$ cat src/rtl/add_accumulator.sv
// rtl/add_accumulator.sv - multi-operand stream accumulator built around a ripple-carry adder
// The exact result of an accumulation is {carry_cnt, sum}.

module rca_nbit #(
    parameter int n = 16
) (
    input  logic [n-1:0] a,
    input  logic [n-1:0] b,
    input  logic         c_in,
    output logic [n-1:0] s,
    output logic         c_out
);
    logic [n:0] c;

    assign c[0] = c_in;

    for (genvar i = 0; i < n; i++) begin : g_bit
        assign s[i]   = a[i] ^ b[i] ^ c[i];
        assign c[i+1] = (a[i] & b[i]) | (c[i] & (a[i] ^ b[i]));
    end

    assign c_out = c[n];
endmodule

module add_accumulator #(
    parameter int N     = 16,
    parameter int CNT_W = 8
) (
    input  logic             clk,
    input  logic             rst,
    input  logic             start,
    input  logic [CNT_W-1:0] len,
    input  logic [N-1:0]     in_data,
    input  logic             in_valid,
    output logic             in_ready,
    output logic [N-1:0]     sum,
    output logic [CNT_W-1:0] carry_cnt,
    output logic             busy,
    output logic             done
);
    localparam logic [1:0] S_IDLE  = 2'd0;
    localparam logic [1:0] S_ACCUM = 2'd1;
    localparam logic [1:0] S_DONE  = 2'd2;

    logic [1:0]       state_q, state_d;
    logic [N-1:0]     sum_q, sum_d;
    logic [CNT_W-1:0] carry_q, carry_d;
    logic [CNT_W-1:0] rem_q, rem_d;
    logic [N-1:0]     rca_s;
    logic             rca_c;
    logic             accept;

    rca_nbit #(.n(N)) u_rca (
        .a     (sum_q),
        .b     (in_data),
        .c_in  (1'b0),
        .s     (rca_s),
        .c_out (rca_c)
    );

    // Ready depends on state only so no combinational path exists from in_valid.
    assign in_ready  = (state_q == S_ACCUM);
    assign accept    = in_ready && in_valid;
    assign busy      = (state_q != S_IDLE);
    assign done      = (state_q == S_DONE);
    assign sum       = sum_q;
    assign carry_cnt = carry_q;

    always_comb begin
        state_d = state_q;
        sum_d   = sum_q;
        carry_d = carry_q;
        rem_d   = rem_q;
        case (state_q)
            S_IDLE: begin
                if (start) begin
                    sum_d   = '0;
                    carry_d = '0;
                    rem_d   = len;
                    state_d = (len != '0) ? S_ACCUM : S_DONE;
                end
            end
            S_ACCUM: begin
                if (accept) begin
                    sum_d   = rca_s;
                    carry_d = carry_q + CNT_W'(rca_c);
                    rem_d   = rem_q - 1'b1;
                    if (rem_q == CNT_W'(1)) begin
                        state_d = S_DONE;
                    end
                end
            end
            S_DONE: begin
                state_d = S_IDLE;
            end
            default: begin
                state_d = S_IDLE;
            end
        endcase
    end

    always_ff @(posedge clk) begin
        if (rst) begin
            state_q <= S_IDLE;
            sum_q   <= '0;
            carry_q <= '0;
            rem_q   <= '0;
        end else begin
            state_q <= state_d;
            sum_q   <= sum_d;
            carry_q <= carry_d;
            rem_q   <= rem_d;
        end
    end
endmodule
$ cat config.mk
export PLATFORM = ihp-sg13g2
export DESIGN_NAME = add_accumulator
export DESIGN_NICKNAME = d
export VERILOG_FILES = /design/src/rtl/add_accumulator.sv
export SDC_FILE = /design/constraint.sdc
export NUM_CORES = 1
export LEC_CHECK = 0
export BUFFER_PORTS_ARGS = -buffer_cell sg13g2_buf_4
export CORE_ASPECT_RATIO = 0.9
export CORE_UTILIZATION = 30
export CTS_CLUSTER_DIAMETER = 100
export CTS_CLUSTER_SIZE = 7
export DETAILED_ROUTE_END_ITERATION = 10
export SETUP_SLACK_MARGIN = 0.1
export SLEW_MARGIN = 20
export SYNTH_ARGS = -nofsm -noshare
export SYNTH_HDL_FRONTEND = slang
export SYNTH_SLANG_ARGS = --single-unit
$ cat constraint.sdc
create_clock -name clk -period 3.02 [get_ports clk]
set_input_delay 0.453 -clock clk [delete_from_list [all_inputs] [get_ports clk]]
set_output_delay 0.453 -clock clk [all_outputs]
set_load 0.005 [all_outputs]
$ cat ihp-sg13g2_excerpts/config.mk
# Some lines of ihp-sg13g2/config.mk
# The design's config.mk overrides what is set with ?=.
export DONT_USE_CELLS += \
sg13g2_lgcp_1 \
sg13g2_sighold \
sg13g2_slgcp_1 \
sg13g2_dfrbp_2
export CORE_MARGIN ?= 17.5
export PLACE_DENSITY ?= 0.65
export MIN_ROUTING_LAYER    ?= Metal2
export MAX_ROUTING_LAYER    ?= Metal5
$ cat ihp-sg13g2_excerpts/tech.lef
# Some lines of ihp-sg13g2/lef/sg13g2_tech.lef
LAYER Metal2
  TYPE ROUTING ;
  DIRECTION VERTICAL ;
  PITCH 0.48 ;
  WIDTH 0.20 ;
END Metal2
LAYER Metal3
  TYPE ROUTING ;
  DIRECTION HORIZONTAL ;
  PITCH 0.42 ;
  WIDTH 0.20 ;
END Metal3
LAYER Metal4
  TYPE ROUTING ;
  DIRECTION VERTICAL ;
  PITCH 0.48 ;
  WIDTH 0.20 ;
END Metal4
LAYER Metal5
  TYPE ROUTING ;
  DIRECTION HORIZONTAL ;
  PITCH 0.42 ;
  WIDTH 0.20 ;
END Metal5
# Some lines of ihp-sg13g2/lef/sg13g2_stdcell.lef
SITE CoreSite
  CLASS CORE ;
  SIZE 0.48 BY 3.78 ;
END CoreSite
$ cat ihp-sg13g2_excerpts/setRC.tcl
# Some lines of ihp-sg13g2/setRC.tcl
# kohm/um and pF/um, for estimates until the routed wires are extracted.
set_layer_rc -layer Metal2 -resistance 2.53519E-03 -capacitance 1.69121E-04
set_layer_rc -layer Metal3 -resistance 1.54329E-03 -capacitance 1.82832E-04
set_layer_rc -layer Metal4 -resistance 6.31424E-04 -capacitance 1.66454E-04
set_layer_rc -layer Metal5 -resistance 6.84051E-04 -capacitance 8.57431E-05
set_wire_rc -signal -resistance 2.07259E-03 -capacitance 1.73072E-04
set_wire_rc -clock -resistance 2.48603E-03 -capacitance 1.44812E-04
$ cat ihp-sg13g2_excerpts/cells.lib
/* Excerpt of the cell library that the flow read, with its values unchanged. It holds, for a
   selection of cell families, the type with the most total area after synthesis of run 1. Some
   cells of the worst setup path after synthesis of run 1 are included. Some of that path's arcs
   have their delay table, in full. Everything else is left out. */
/* ihp-sg13g2/lib/sg13g2_stdcell_typ_1p20V_25C.lib */
library (sg13g2_stdcell_typ_1p20V_25C) {
  delay_model : table_lookup;
  capacitive_load_unit (1,pf);
  leakage_power_unit : "1pW";
  time_unit : "1ns";
  voltage_unit : "1V";
  nom_temperature : 25;
  nom_voltage : 1.2;
  operating_conditions (sg13g2_stdcell_typ_1p20V_25C) {
    process : 1;
    temperature : 25;
    voltage : 1.2;
  }
  lu_table_template (TIMING_DELAY_7x7ds1) {
    variable_1 : input_net_transition;
    variable_2 : total_output_net_capacitance;
  }
  cell (sg13g2_a21oi_1) {
    area : 9.072;
    cell_leakage_power : 114.477;
    pin (Y) {
      direction : "output";
      function : "!((A1*A2)+B1)";
    }
    pin (A1) {
      direction : "input";
      capacitance : 0.00301392;
      rise_capacitance : 0.00298592;
      fall_capacitance : 0.00304192;
    }
    pin (A2) {
      direction : "input";
      capacitance : 0.00304949;
      rise_capacitance : 0.00309582;
      fall_capacitance : 0.00300316;
    }
    pin (B1) {
      direction : "input";
      capacitance : 0.00287829;
      rise_capacitance : 0.0029488;
      fall_capacitance : 0.00280779;
    }
  }
  cell (sg13g2_dfrbpq_1) {
    area : 48.9888;
    cell_leakage_power : 510.516;
    pin (Q) {
      direction : "output";
      function : "IQ";
    }
    pin (CLK) {
      direction : "input";
      capacitance : 0.00276968;
      rise_capacitance : 0.00296935;
      fall_capacitance : 0.00253673;
    }
    pin (D) {
      direction : "input";
      capacitance : 0.00141962;
      rise_capacitance : 0.00140953;
      fall_capacitance : 0.00142972;
    }
    pin (RESET_B) {
      direction : "input";
      capacitance : 0.00508666;
      rise_capacitance : 0.00509659;
      fall_capacitance : 0.00507838;
    }
    ff (IQ,IQN) {
      clear : "RESET_B'";
      clocked_on : "CLK";
      next_state : "D";
    }
  }
  cell (sg13g2_nand2_1) {
    area : 7.2576;
    cell_leakage_power : 81.2456;
    pin (Y) {
      direction : "output";
      function : "!(A*B)";
    }
    pin (A) {
      direction : "input";
      capacitance : 0.00288593;
      rise_capacitance : 0.00292764;
      fall_capacitance : 0.00284422;
    }
    pin (B) {
      direction : "input";
      capacitance : 0.00297812;
      rise_capacitance : 0.00309603;
      fall_capacitance : 0.0028602;
    }
  }
  cell (sg13g2_nand2_2) {
    area : 10.8864;
    pin (Y) {
      direction : "output";
      function : "!(A*B)";
      timing () {
        related_pin : "B";
        timing_sense : negative_unate;
        timing_type : combinational;
        cell_rise (TIMING_DELAY_7x7ds1) {
          index_1 ("0.0186, 0.0966, 0.174, 0.3294, 0.6408, 1.263, 2.5074");
          index_2 ("0.001, 0.0468, 0.078, 0.1296, 0.216, 0.36, 0.6");
          values ( \
            "0.0246127, 0.0903247, 0.133784, 0.205462, 0.325464, 0.525477, 0.858124", \
            "0.0487727, 0.133504, 0.17829, 0.250165, 0.370137, 0.570481, 0.902809", \
            "0.0611994, 0.168046, 0.21761, 0.292105, 0.412426, 0.612261, 0.945095", \
            "0.0776601, 0.22231, 0.28416, 0.370306, 0.49817, 0.700453, 1.03333", \
            "0.0970966, 0.301209, 0.384331, 0.496352, 0.649772, 0.871069, 1.21215", \
            "0.117837, 0.402762, 0.52099, 0.672913, 0.87744, 1.15228, 1.53852", \
            "0.135257, 0.528177, 0.697817, 0.918504, 1.20165, 1.57283, 2.06489" \
          );
        }
      }
    }
    pin (A) {
      direction : "input";
      capacitance : 0.00559162;
      rise_capacitance : 0.00568422;
      fall_capacitance : 0.00549903;
    }
    pin (B) {
      direction : "input";
      capacitance : 0.00571313;
      rise_capacitance : 0.00595231;
      fall_capacitance : 0.00547395;
    }
  }
  cell (sg13g2_nor2_1) {
    area : 7.2576;
    cell_leakage_power : 82.9235;
    pin (Y) {
      direction : "output";
      function : "!(A+B)";
    }
    pin (A) {
      direction : "input";
      capacitance : 0.00304068;
      rise_capacitance : 0.00301218;
      fall_capacitance : 0.00306918;
    }
    pin (B) {
      direction : "input";
      capacitance : 0.00291906;
      rise_capacitance : 0.00299277;
      fall_capacitance : 0.00284534;
    }
  }
  cell (sg13g2_o21ai_1) {
    area : 9.072;
    cell_leakage_power : 126.64;
    pin (Y) {
      direction : "output";
      function : "!((A1+A2)*B1)";
    }
    pin (A1) {
      direction : "input";
      capacitance : 0.00337155;
      rise_capacitance : 0.00346418;
      fall_capacitance : 0.00327892;
    }
    pin (A2) {
      direction : "input";
      capacitance : 0.0033406;
      rise_capacitance : 0.00352754;
      fall_capacitance : 0.00315366;
    }
    pin (B1) {
      direction : "input";
      capacitance : 0.00320963;
      rise_capacitance : 0.00329962;
      fall_capacitance : 0.00311964;
    }
  }
  cell (sg13g2_or3_2) {
    area : 14.5152;
    pin (X) {
      direction : "output";
      function : "(A+B+C)";
      timing () {
        related_pin : "A";
        timing_sense : positive_unate;
        timing_type : combinational;
        cell_rise (TIMING_DELAY_7x7ds1) {
          index_1 ("0.0186, 0.0966, 0.174, 0.3294, 0.6408, 1.263, 2.5074");
          index_2 ("0.001, 0.0468, 0.078, 0.1296, 0.216, 0.36, 0.6");
          values ( \
            "0.0744687, 0.148126, 0.192053, 0.264075, 0.383832, 0.583166, 0.915112", \
            "0.118245, 0.192609, 0.236409, 0.308307, 0.428282, 0.627683, 0.959606", \
            "0.149609, 0.226001, 0.269674, 0.341497, 0.461394, 0.660597, 0.992525", \
            "0.195964, 0.276977, 0.320558, 0.392084, 0.511818, 0.711159, 1.04289", \
            "0.263648, 0.353001, 0.396111, 0.467371, 0.586536, 0.785033, 1.11677", \
            "0.356012, 0.461645, 0.505707, 0.576274, 0.695085, 0.892673, 1.22339", \
            "0.478458, 0.607826, 0.656534, 0.728059, 0.846943, 1.04372, 1.37326" \
          );
        }
      }
    }
    pin (A) {
      direction : "input";
      capacitance : 0.00258569;
      rise_capacitance : 0.00259398;
      fall_capacitance : 0.00257739;
    }
    pin (B) {
      direction : "input";
      capacitance : 0.00252154;
      rise_capacitance : 0.00255633;
      fall_capacitance : 0.00248675;
    }
    pin (C) {
      direction : "input";
      capacitance : 0.00239671;
      rise_capacitance : 0.002495;
      fall_capacitance : 0.00229842;
    }
  }
}
Cells and area after synthesis of run 1, for the excerpt's cell types
instances and area
  cell              number  total area (µm²)
  dfrbpq_1          34      1,665.6
  nor2_1            48      348.4
  o21ai_1           31      281.2
  a21oi_1           25      226.8
  nand2_1           26      188.7
  nand2_2           2       21.8
  or3_2             1       14.5
  other types (29)  162     1,723.2
  all cells         329     4,470.2

Worst setup path after synthesis of run 1, arc by arc
Ideal clock, no wire load.

start of the path
  path type = input -> register
  input arrival = 0.4530 ns

arcs
  cell      timing arc  transitions  input slew (ns)  load (pF)  arc delay (ns)
  nand2_2   B->Y        fall->rise   0.0000           0.0117     0.0331
  o21ai_1   A1->Y       rise->fall   0.0393           0.0139     0.1096
  a221oi_1  B2->Y       fall->rise   0.1004           0.0202     0.3099
  a21oi_1   A1->Y       rise->fall   0.3176           0.0060     0.1450
  a221oi_1  A2->Y       fall->rise   0.1040           0.0086     0.2189
  or3_2     A->X        rise->rise   0.1765           0.0090     0.1638
  nand3_1   C->Y        rise->fall   0.0394           0.0119     0.1307
  a21oi_2   A2->Y       fall->rise   0.1218           0.0080     0.1058
  nand2b_2  A_N->Y      rise->rise   0.0679           0.0031     0.0960
  nand4_1   B->Y        rise->fall   0.0263           0.0014     0.0772

end of the path
  arrival = 1.8430 ns
  data required time = 2.8869 ns
  slack = 1.0439 ns

==> impl_metrics.toml, run 1 <==
[clock_network]
clk_latency_ns = 0.23
cts-root-buf = "buf_4"
cts_setup_buffers = 0
cts_hold_buf = 0
cts_tree = "done"
cts_max_path_buffers = 2
cts_sinks = 34
cts_buffers = 9
cts.clk_slew.worst_paths_ns = 0.04
htree_levels = 3
ctsResizeCount = 0

[routing]
wl_metal2_um = 4890
drcViolationCount = 0
first_pass_iters = 4
wl_metal3_um = 4530
drt-total-wl_um = 9540
via_per_inst = 5.74
dr.first_iter.drc_count = 140
wl_per_cell_um = 22.1
ant_nets = 0
num_vias = 2479
metal4_length_um = 119

[global_routing]
gr-usage-all-layers_pct = 5.46
grt.overflow.total = 0
grt_pass1_vias = 2495
grt_max_degree = 9
grt_pass1_wl_um = 15200
antenna_found_initial = 0

[critical_path]
crit_chain = "buf_4 > nand2_2 > o21ai_1 > a221oi_1 > a21oi_1 > a221oi_1 > nor3_1 > o21ai_1 > nor3_1 > xnor2_1 > nor2_1"
critPathSlowestCell = "o21ai_1"
worstSetupStartpoint = "in_data[0]"
endpoint = "carry_cnt[4]"
critical_path.max_fanout = 8
critPathCaptureType = "flop"
arrival_ns = 2.33
r2r_setup_slack_ns = 0.86
r2r_cells = 10
critPathKind = "input pin to flop"
critPathRequiredTime_ns = 3.13
r2r_end = "carry_cnt[4]"
r2r_start = "sum[1]"
cp_slowest_stage_delay_ns = 0.38
start_kind = "input pin"

[yosys]
yosysSeqAreaShare_pct = 37.3
synth_area_per_cell_um2 = 13.6
yosysUniqueCellTypes = 36
yosys-top-cells-area = "dfrbpq_1 (37%), nor2_1 (7.8%), o21ai_1 (6.3%), a21oi_1 (5.1%), nand2_1 (4.2%)"
synth_top_area_share_pct = 37.3
ys_seq_elements = 34
synthCells = 329
synth-main-ff-cell = "dfrbpq_1"
yosysWarningCount = 1
yosysTopAreaCell = "dfrbpq_1"
syn-cell-area_um2 = 4470

[final_layout]
drive_gt1_share_pct = 16.9
syn_to_final_growth_pct = 26.3
n_antenna_cell = 0
fillers = 945
fin_nets = 456
fin_cells = 432

[timing]
finalMaxSlewViolations = 0
fmax_ghz = 0.449
fin_crit_sh_pct = 73.7
rsz0062_at_grt = "false"
setup_ws_ns = 0.793
setup_tns_ns = 0
clock_skew_ns = 0.00813
worstMarginPinSlew_ns = 0.445
setup_violations = 0
hold_violations = 0
drv_fanout = 0
min_period_ns = 2.23
max-slew-margin-rel_pct = 82.2

[placed_design]
dp_slack_ns = 0.574
post-dp-hpwl_um = 7670
placed_cells_incl_taps = 417
port_buffers = 54
gp_congestion = 0.482

[floorplanning]
die_w_um = 164
tap_cells = 0
core_area_um2 = 14500
rows = 30
fp.dieArea_um2 = 24700
initial_core_util_pct = 30.8
die_h_um = 151
ioPinCount = 55

[outcome]
status = "finished, final reports clean"

[power]
p_leak_nw = 579
ir_worst_vdd_uv = 3270
totalPowerFinal_w = 0.00112
powerDensity_nw_per_um2 = 198

[min_path]
hp-class = "flop to flop"
hp-start = "rem_q[7]"

[flow_run]
drv_cap = 0
where the power goes:
part	total, W	internal, W	switching [W]
clock network	0.000242	0.000115	0.000126
registers	0.000661	0.000643	0.0000176
logic	0.000216	0.0000947	0.000122
per-stage QoR:
step | hold slack (ns) | utilization (%) | area (um^2)
finish | 0.320 | 38.8 | 5640
global route | 0.343 | 38.8 | 5640
CTS | 0.322 | 38.8 | 5640
detailed placement | 0.309 | 37.7 | 5480
global placement | 0.308 | 37.7 | 5480
floorplan | 0.291 | - | 4710
kinds of logic (layout without fill, tap and decap cells):
kind of cell              Yosys count  after routing  share of synthesized area [%]
and+or+nand+nor                   148            148                           29.4
AOI/OAI and AO/OA                  86             86                           19.7
buffers and inverters              37            107                           5.56
DFF                                34             34                           37.3
xor gates and xnor gates           17             17                           5.52
muxes                               6              6                           2.44
other                               1             34                          0.162
worst min path at each step:
stage                        end  slack (ns)  cells after the start
CTS                     rem_q[7]        0.32                      2
floorplan               rem_q[4]        0.29                      2
global placement          sum[0]        0.31                      2
finish                  rem_q[7]        0.32                      2
detailed placement      rem_q[7]        0.31                      2
global route        carry_cnt[7]        0.34                      2
layout make-up:
class / instances / area (um^2) / area share (%)
Timing Repair Buffer: 69 / 893 / 15.8
Clock inverter: 6 / 32.7 / 0.579
Sequential cell: 34 / 1670 / 29.5
Inverter: 23 / 127 / 2.25
Tie cell: 34 / 247 / 4.37
Multi-Input combinational cell: 257 / 2550 / 45.2
Clock buffer: 9 / 131 / 2.31
state kept, by name, indices dropped and copies added (netlist names):
| register | count |
|---|---|
| rem_q | 8 |
| carry_cnt | 8 |
| state_q | 2 |
| sum | 16 |
synth_stat cells, drive strengths merged, types with 4 or more instances:
cell    count
nand4       6
a221oi      8
nand2b      8
a22oi      14
xor2        5
nor4       10
xnor2      12
nand3       9
a21oi      26
o21ai      31
buf        14
or2         4
a21o        7
dfrbpq     34
nor3       18
nor2b       4
or3         4
mux2        6
nand2      28
inv        23
nor2       49
cells in the final DEF (no fill, tap or decap), types with 14 or more instances in the layout:
master and instances:
tiehi 34, nand2_1 26, a21oi_1 25, a22oi_1 14
o21ai_1 31, inv_1 28, buf_1 15, nor2_1 48
buf_4 63, dfrbpq_1 34, nor3_1 18
critical path, delay by kind of cell:
kind / cells / cell delay (ns)
and+or+nand+nor: 4 / 0.36
xor gates and xnor gates: 1 / 0.12
buffers and inverters: 1 / 0.06
AOI/OAI and AO/OA: 5 / 1.34
layer usage:
metal | global-route usage [%] | vias up | part of all wire, %
Metal4 | 0 | 0 | 1.2
Metal1 | - | 1353 | -
Metal2 | 13.1 | 1088 | 51
Metal5 | 0 | - | 0
Metal3 | 9.18 | 38 | 47
Note: power is estimated with default switching activity, not from simulation.
==> run 2, diff against run 1 <==
==> constraint.sdc (replaced) <==
create_clock -name clk -period 2.3 [get_ports clk]
set_input_delay 0.345 -clock clk [delete_from_list [all_inputs] [get_ports clk]]
set_output_delay 0.345 -clock clk [all_outputs]
set_load 0.005 [all_outputs]
==> run 2 against run 1 <==
First-iteration DRC count grew 19%; core utilization grew 0.15 points; clock power grew 28%; sequential share of layout area shrank 0.11 points; setup slack lost 0.43 ns; register-to-register slack lost 0.49 ns; cell count grew 0.69%; critical path depth is the same.
==> impl_metrics.toml, run 2 (synthesized netlist as in run 1, its figures left out) <==
[final_layout]
final_cell_mix = "buf_4 (63), nor2_1 (48), dfrbpq_1 (34), tiehi (34), o21ai_1 (31)"
drive_gt1_share_pct = 16.8
layout_commonest_cell = "buf_4"
syn_to_final_growth_pct = 26.7
largest_reg_flops = 16
n_antenna_cell = 0
fin_nets = 459

[global_routing]
antenna_found_initial = 0
grt_max_degree = 9
grt_pass1_vias = 2594
grt.overflow.total = 0
gr-usage-all-layers_pct = 5.55
grt_pass1_wl_um = 15600

[timing]
rsz0062_at_grt = "false"
setup_ws_ns = 0.368
clock_skew_ns = 0.0109
fin_crit_sh_pct = 84.0
max-slew-margin-rel_pct = 84.6
setup_violations = 0
worstMarginPinSlew_ns = 0.385
setup_tns_ns = 0
drv_fanout = 0
fmax_ghz = 0.518
min_period_ns = 1.93
finalMaxSlewViolations = 0
hold_violations = 0

[routing]
dr.first_iter.drc_count = 166
drcViolationCount = 0
num_vias = 2514
via_per_inst = 5.78
first_pass_iters = 4
drt-total-wl_um = 9860
ant_nets = 0
wl_per_cell_um = 22.7

[outcome]
status = "finished, final reports clean"

[critical_path]
critPathCaptureType = "flop"
critPathRequiredTime_ns = 2.40
critPathKind = "flop to flop"
critical_path.max_fanout = 8
cp_slowest_stage_delay_ns = 0.26
critPathSlowestCell = "dfrbpq_1"
crit_chain = "a22oi_1 > o21ai_1 > a21oi_1 > a221oi_1 > a221oi_1 > nor3_1 > o21ai_1 > buf_1 > nor3_1 > xnor2_1 > nor2_1"
start_kind = "flop"
arrival_ns = 2.03

[power]
ir_worst_vdd_uv = 13600
clkPwrFrac_pct = 21.2
pwr-share-seq_pct = 59.3
pwr-share-comb_pct = 19.5
p_sw_share_pct = 23.4
p_sw_w = 0.000343
power.internal_w = 0.00112
powerDensity_nw_per_um2 = 258
p_leak_nw = 577

[clock_network]
cts_tree = "done"
cts_sinks = 34
cts_max_path_buffers = 2
cts_hold_buf = 0
cts-root-buf = "buf_4"
cts_buffers = 9
clk_latency_ns = 0.23
cts_setup_buffers = 0
cts.clk_slew.worst_paths_ns = 0.05
htree_levels = 3
ctsResizeCount = 0

[floorplanning]
rows = 30
die_h_um = 151
core_area_um2 = 14500
die_w_um = 164
initial_core_util_pct = 30.8
tap_cells = 0
ioPinCount = 55
fp.dieArea_um2 = 24700

[placed_design]
gp_congestion = 0.482
port_buffers = 54
dp_slack_ns = 0.225
post-dp-hpwl_um = 7860

[min_path]
hp-class = "input pin to flop"

[flow_run]
drv_cap = 0
## run 2: worst paths after layout
check | start | to | slack, ns | depth (start not counted)
setup / recovery | sum[8] | carry_cnt[6] | 0.37 | 11
hold / removal | in_data[0] | sum[0] | 0.30 | 3
setup reg to reg | sum[8] | carry_cnt[6] | 0.37 | 11
hold reg to reg | sum[0] | sum[0] | 0.32 | 2
## run 2: area by class of cell
class | instances | area, um^2
clock buffer | 9 | 131
fill | 947 | 8870
clock inverter | 6 | 32.7
inverter | 23 | 127
timing repair buffer | 72 | 914
tie | 34 | 247
sequential | 34 | 1670
multi-input combinational | 257 | 2550
## run 2: stage by stage
| step | power (W) | instances | hold slack (ns) | instance area (um^2) | util, % |
|---|---|---|---|---|---|
| after floorplan | 0.00105 | 362 | 0.291 | 4710 | - |
| after CTS | 0.00148 | 435 | 0.293 | 5670 | 39.0 |
| after detailed placement | 0.00116 | 420 | 0.312 | 5500 | 37.9 |
| final | 0.00146 | 435 | 0.305 | 5670 | 39.0 |
| after global routing | 0.00154 | 435 | 0.305 | 5670 | 39.0 |
| after global placement | 0.00116 | 420 | 0.307 | 5500 | 37.9 |
## run 2: worst max-delay path, delay by kind of cell, from the launching register on
| kind | cells | cell delay, ns |
|---|---|---|
| AOI/OAI and AO/OA | 6 | 0.87 |
| xor gates and xnor gates | 1 | 0.12 |
| buffers and inverters | 1 | 0.16 |
| DFF | 1 | 0.26 |
| and+or+nand+nor | 3 | 0.39 |
## run 2: per-layer routing
| metal | vias up | wire [um] | GRT usage [%] |
|---|---|---|---|
| Metal3 | 44 | 4640 | 9.40 |
| Metal2 | 1109 | 5060 | 13.2 |
| Metal4 | 0 | 165 | 0 |
| Metal5 | - | 0 | 0 |
| Metal1 | 1361 | - | - |
## run 2: power by group through the flow
stage	clock [W]	combinational [W]	sequential, W
detailed placement	0	0.000283	0.000878
CTS	0.000323	0.000285	0.000868
global route	0.000350	0.000320	0.000871
finish	0.000310	0.000286	0.000869
floorplan	0	0.000181	0.000872
global placement	0	0.000280	0.000877
==> run 3, diff against run 2 <==
--- a/config.mk
+++ b/config.mk
@@ -5,6 +5,7 @@
 export SDC_FILE = /design/constraint.sdc
 export NUM_CORES = 1
 export LEC_CHECK = 0
+export ABC_AREA = 1
 export BUFFER_PORTS_ARGS = -buffer_cell sg13g2_buf_4
 export CORE_ASPECT_RATIO = 0.9
 export CORE_UTILIZATION = 30
==> constraint.sdc (replaced) <==
create_clock -name clk -period 1.7 [get_ports clk]
set_input_delay 0.255 -clock clk [delete_from_list [all_inputs] [get_ports clk]]
set_output_delay 0.255 -clock clk [all_outputs]
set_load 0.005 [all_outputs]
==> run 3 against run 2 <==
Fmax shrank 22%; core utilization grew 6.9 points; total power grew 38%; cell count grew 6.4%; clock power grew 32%; sequential power grew 37%; sequential share of layout area shrank 0.55 points; cell area grew 2.1%; critical endpoint is now sum[9]; area after synthesis shrank 13%; the run now ends with negative setup slack unresolved; global-route usage grew 0.14 points; flip-flop and latch count is the same.
==> impl_metrics.toml, run 3 <==
[global_routing]
use_metal2_pct = 14.7
metal4_usage_pct = 0
grt_util_metal3_pct = 8.77
grt_pass1_wl_um = 14100
grt_pass1_vias = 2358
grt.busiest_layer = "Metal2"
antenna_found_initial = 0
grt.overflow.total = 0
gr-usage-all-layers_pct = 5.69
grt_max_degree = 9

[floorplanning]
ioPinCount = 55
rows = 28
core_area_um2 = 12600
tap_cells = 0
die_w_um = 155
fp.dieArea_um2 = 22100
die_h_um = 143
initial_core_util_pct = 30.7

[yosys]
syn-cell-area_um2 = 3870
yosysTopAreaCell = "dfrbpq_1"
synth.most_common_cell = "nand2_1"
ys_seq_elements = 34
synth_top_area_share_pct = 43.1
yosysUniqueCellTypes = 24
netlist_top_cells_count = "nand2_1 (41), a21oi_1 (40), dfrbpq_1 (34)"
synth-main-ff-cell = "dfrbpq_1"
yosysSeqAreaShare_pct = 43.1
yosysWarningCount = 1
synth_area_per_cell_um2 = 14.0
yosys-top-cells-area = "dfrbpq_1 (43%), a21oi_1 (9.4%), nand2_2 (8.4%), nand2_1 (7.7%), o21ai_1 (6.1%)"
synthCells = 276

[clock_network]
cts.clk_slew.worst_paths_ns = 0.04
cts_sinks = 34
cts_tree = "done"
cts-root-buf = "buf_4"
htree_levels = 3
clk_latency_ns = 0.23
cts_max_path_buffers = 2
cts_buffers = 9

[final_layout]
final_cell_mix = "buf_1 (74), buf_4 (63), nand2_1 (41)"
drive_gt1_share_pct = 29.2
syn_to_final_growth_pct = 49.6
final_core_util_pct = 45.9
fin_nets = 487
largest_reg_flops = 16
n_antenna_cell = 0
layout_commonest_cell = "buf_1"
fin_cells = 463
finalInstanceArea_um2 = 5790

[critical_path]
critical_path.max_fanout = 2
path_buf_inv = 17
critPathCaptureType = "flop"
r2r_end = "sum[9]"
cp_top_family = "buffers and inverters"
arrival_ns = 2.57
critPathSlowestCell = "dfrbpq_2"
start_kind = "flop"
cp_slowest_stage_delay_ns = 0.19
r2r_start = "sum[0]"
r2r_setup_slack_ns = -0.77
path_common_cell = "nand2_2"
critPathKind = "flop to flop"
critPathRequiredTime_ns = 1.80
r2r_cells = 36

[flow_run]
drv_cap = 0

[timing]
setup_violations = 13
drv_fanout = 0
hold_violations = 0
worstMarginPinSlew_ns = 0.310
min_period_ns = 2.47
setup_tns_ns = -7.00
clock_skew_ns = 0.00766
fin_crit_sh_pct = 145
setup_ws_ns = -0.766
finalMaxSlewViolations = 0
rsz0062_at_grt = "true"
fmax_ghz = 0.406
max-slew-margin-rel_pct = 87.6

[min_path]
hold_end = "rem_q[7]"
hold_path_depth = 2
hp-class = "input pin to flop"
hp-start = "rst"

[power]
p_sw_share_pct = 23.3
ir_worst_vdd_uv = 7930
pwr-share-comb_pct = 20.8
totalPowerFinal_w = 0.00202
pwr-share-seq_pct = 59.0
p_sw_w = 0.000472
powerDensity_nw_per_um2 = 350
p_leak_nw = 460
clkPwrFrac_pct = 20.2
power.internal_w = 0.00155

[outcome]
failed_checks = "negative setup slack"
status = "finished, violations left"

[routing]
ant_nets = 0
wl_per_cell_um = 19.5
drt-total-wl_um = 9020
num_vias = 2354
dr.first_iter.drc_count = 140
first_pass_iters = 4
via_per_inst = 5.08
drcViolationCount = 0

[placed_design]
port_buffers = 54
post_dp_cell_area_um2 = 5270
placed_cells_incl_taps = 415
post-dp-hpwl_um = 6900
gp_congestion = 0.484
-- run 3: cells by family after synthesis --
kind of cell / count (synthesis) / synth area share (%)
AOI/OAI and AO/OA: 71 / 17.2
other: 1 / 0.188
xor gates and xnor gates: 16 / 6.00
buffers and inverters: 29 / 4.50
and+or+nand+nor: 125 / 29.1
DFF: 34 / 43.1
-- run 3: worst max-delay path by stage --
stage | start | end | slack, ns | cells after the start
floorplan | in_data[0] | carry_cnt[7] | -0.70 | 35
global placement | in_data[0] | carry_cnt[4] | -0.71 | 37
detailed placement | in_data[0] | carry_cnt[4] | -0.79 | 37
CTS | sum[0] | carry_cnt[7] | -0.64 | 36
global route | sum[0] | carry_cnt[7] | -0.95 | 37
finish | sum[0] | sum[9] | -0.77 | 36
-- run 3: final cells by class --
type / instances / area (um^2)
tie: 34 / 247
clock buffer: 9 / 131
clock inverter: 6 / 32.7
timing repair buffer: 145 / 1480
inverter: 23 / 132
fill: 782 / 6810
sequential: 34 / 1670
multi-input combinational: 212 / 2100
-- run 3: stage by stage --
step,hold slack [ns],worst slack (ns)
after global placement,0.309,-0.712
after CTS,0.186,-0.645
after detailed placement,0.317,-0.785
after global routing,0.170,-0.954
after floorplan,0.279,-0.704
final,0.195,-0.766
-- run 3: worst reg2reg max path, delay by kind of cell (launching register included) --
family / cells / stage delay, ns
buffers and inverters: 17 / 1.09
flip-flops: 1 / 0.19
AO/OA/AOI/OAI: 4 / 0.34
AND/OR/NAND/NOR: 15 / 0.72
-- run 3: power by group through the flow --
stage               Combinational [W]  Clock, W  Sequential (W)
finish                       0.000421  0.000408         0.00119
global route                 0.000473  0.000465         0.00120
CTS                          0.000406  0.000424         0.00119
detailed placement           0.000387         0         0.00121
global placement             0.000379         0         0.00121
floorplan                    0.000217         0         0.00120
-- run 3: timing repair --
action                     CTS  global route
resized for setup            6            27
setup buffers               29             4
setup endpoints to repair   13            15
hold buffers                 0             0
pin swaps                    8            13
-- run 3: layer usage --
metal	vias to the layer above	share of wire, %	wire (um)
Metal2	1024	55	4990
Metal3	49	42	3830
Metal5	-	0	0
Metal1	1281	-	-
Metal4	0	2.2	199
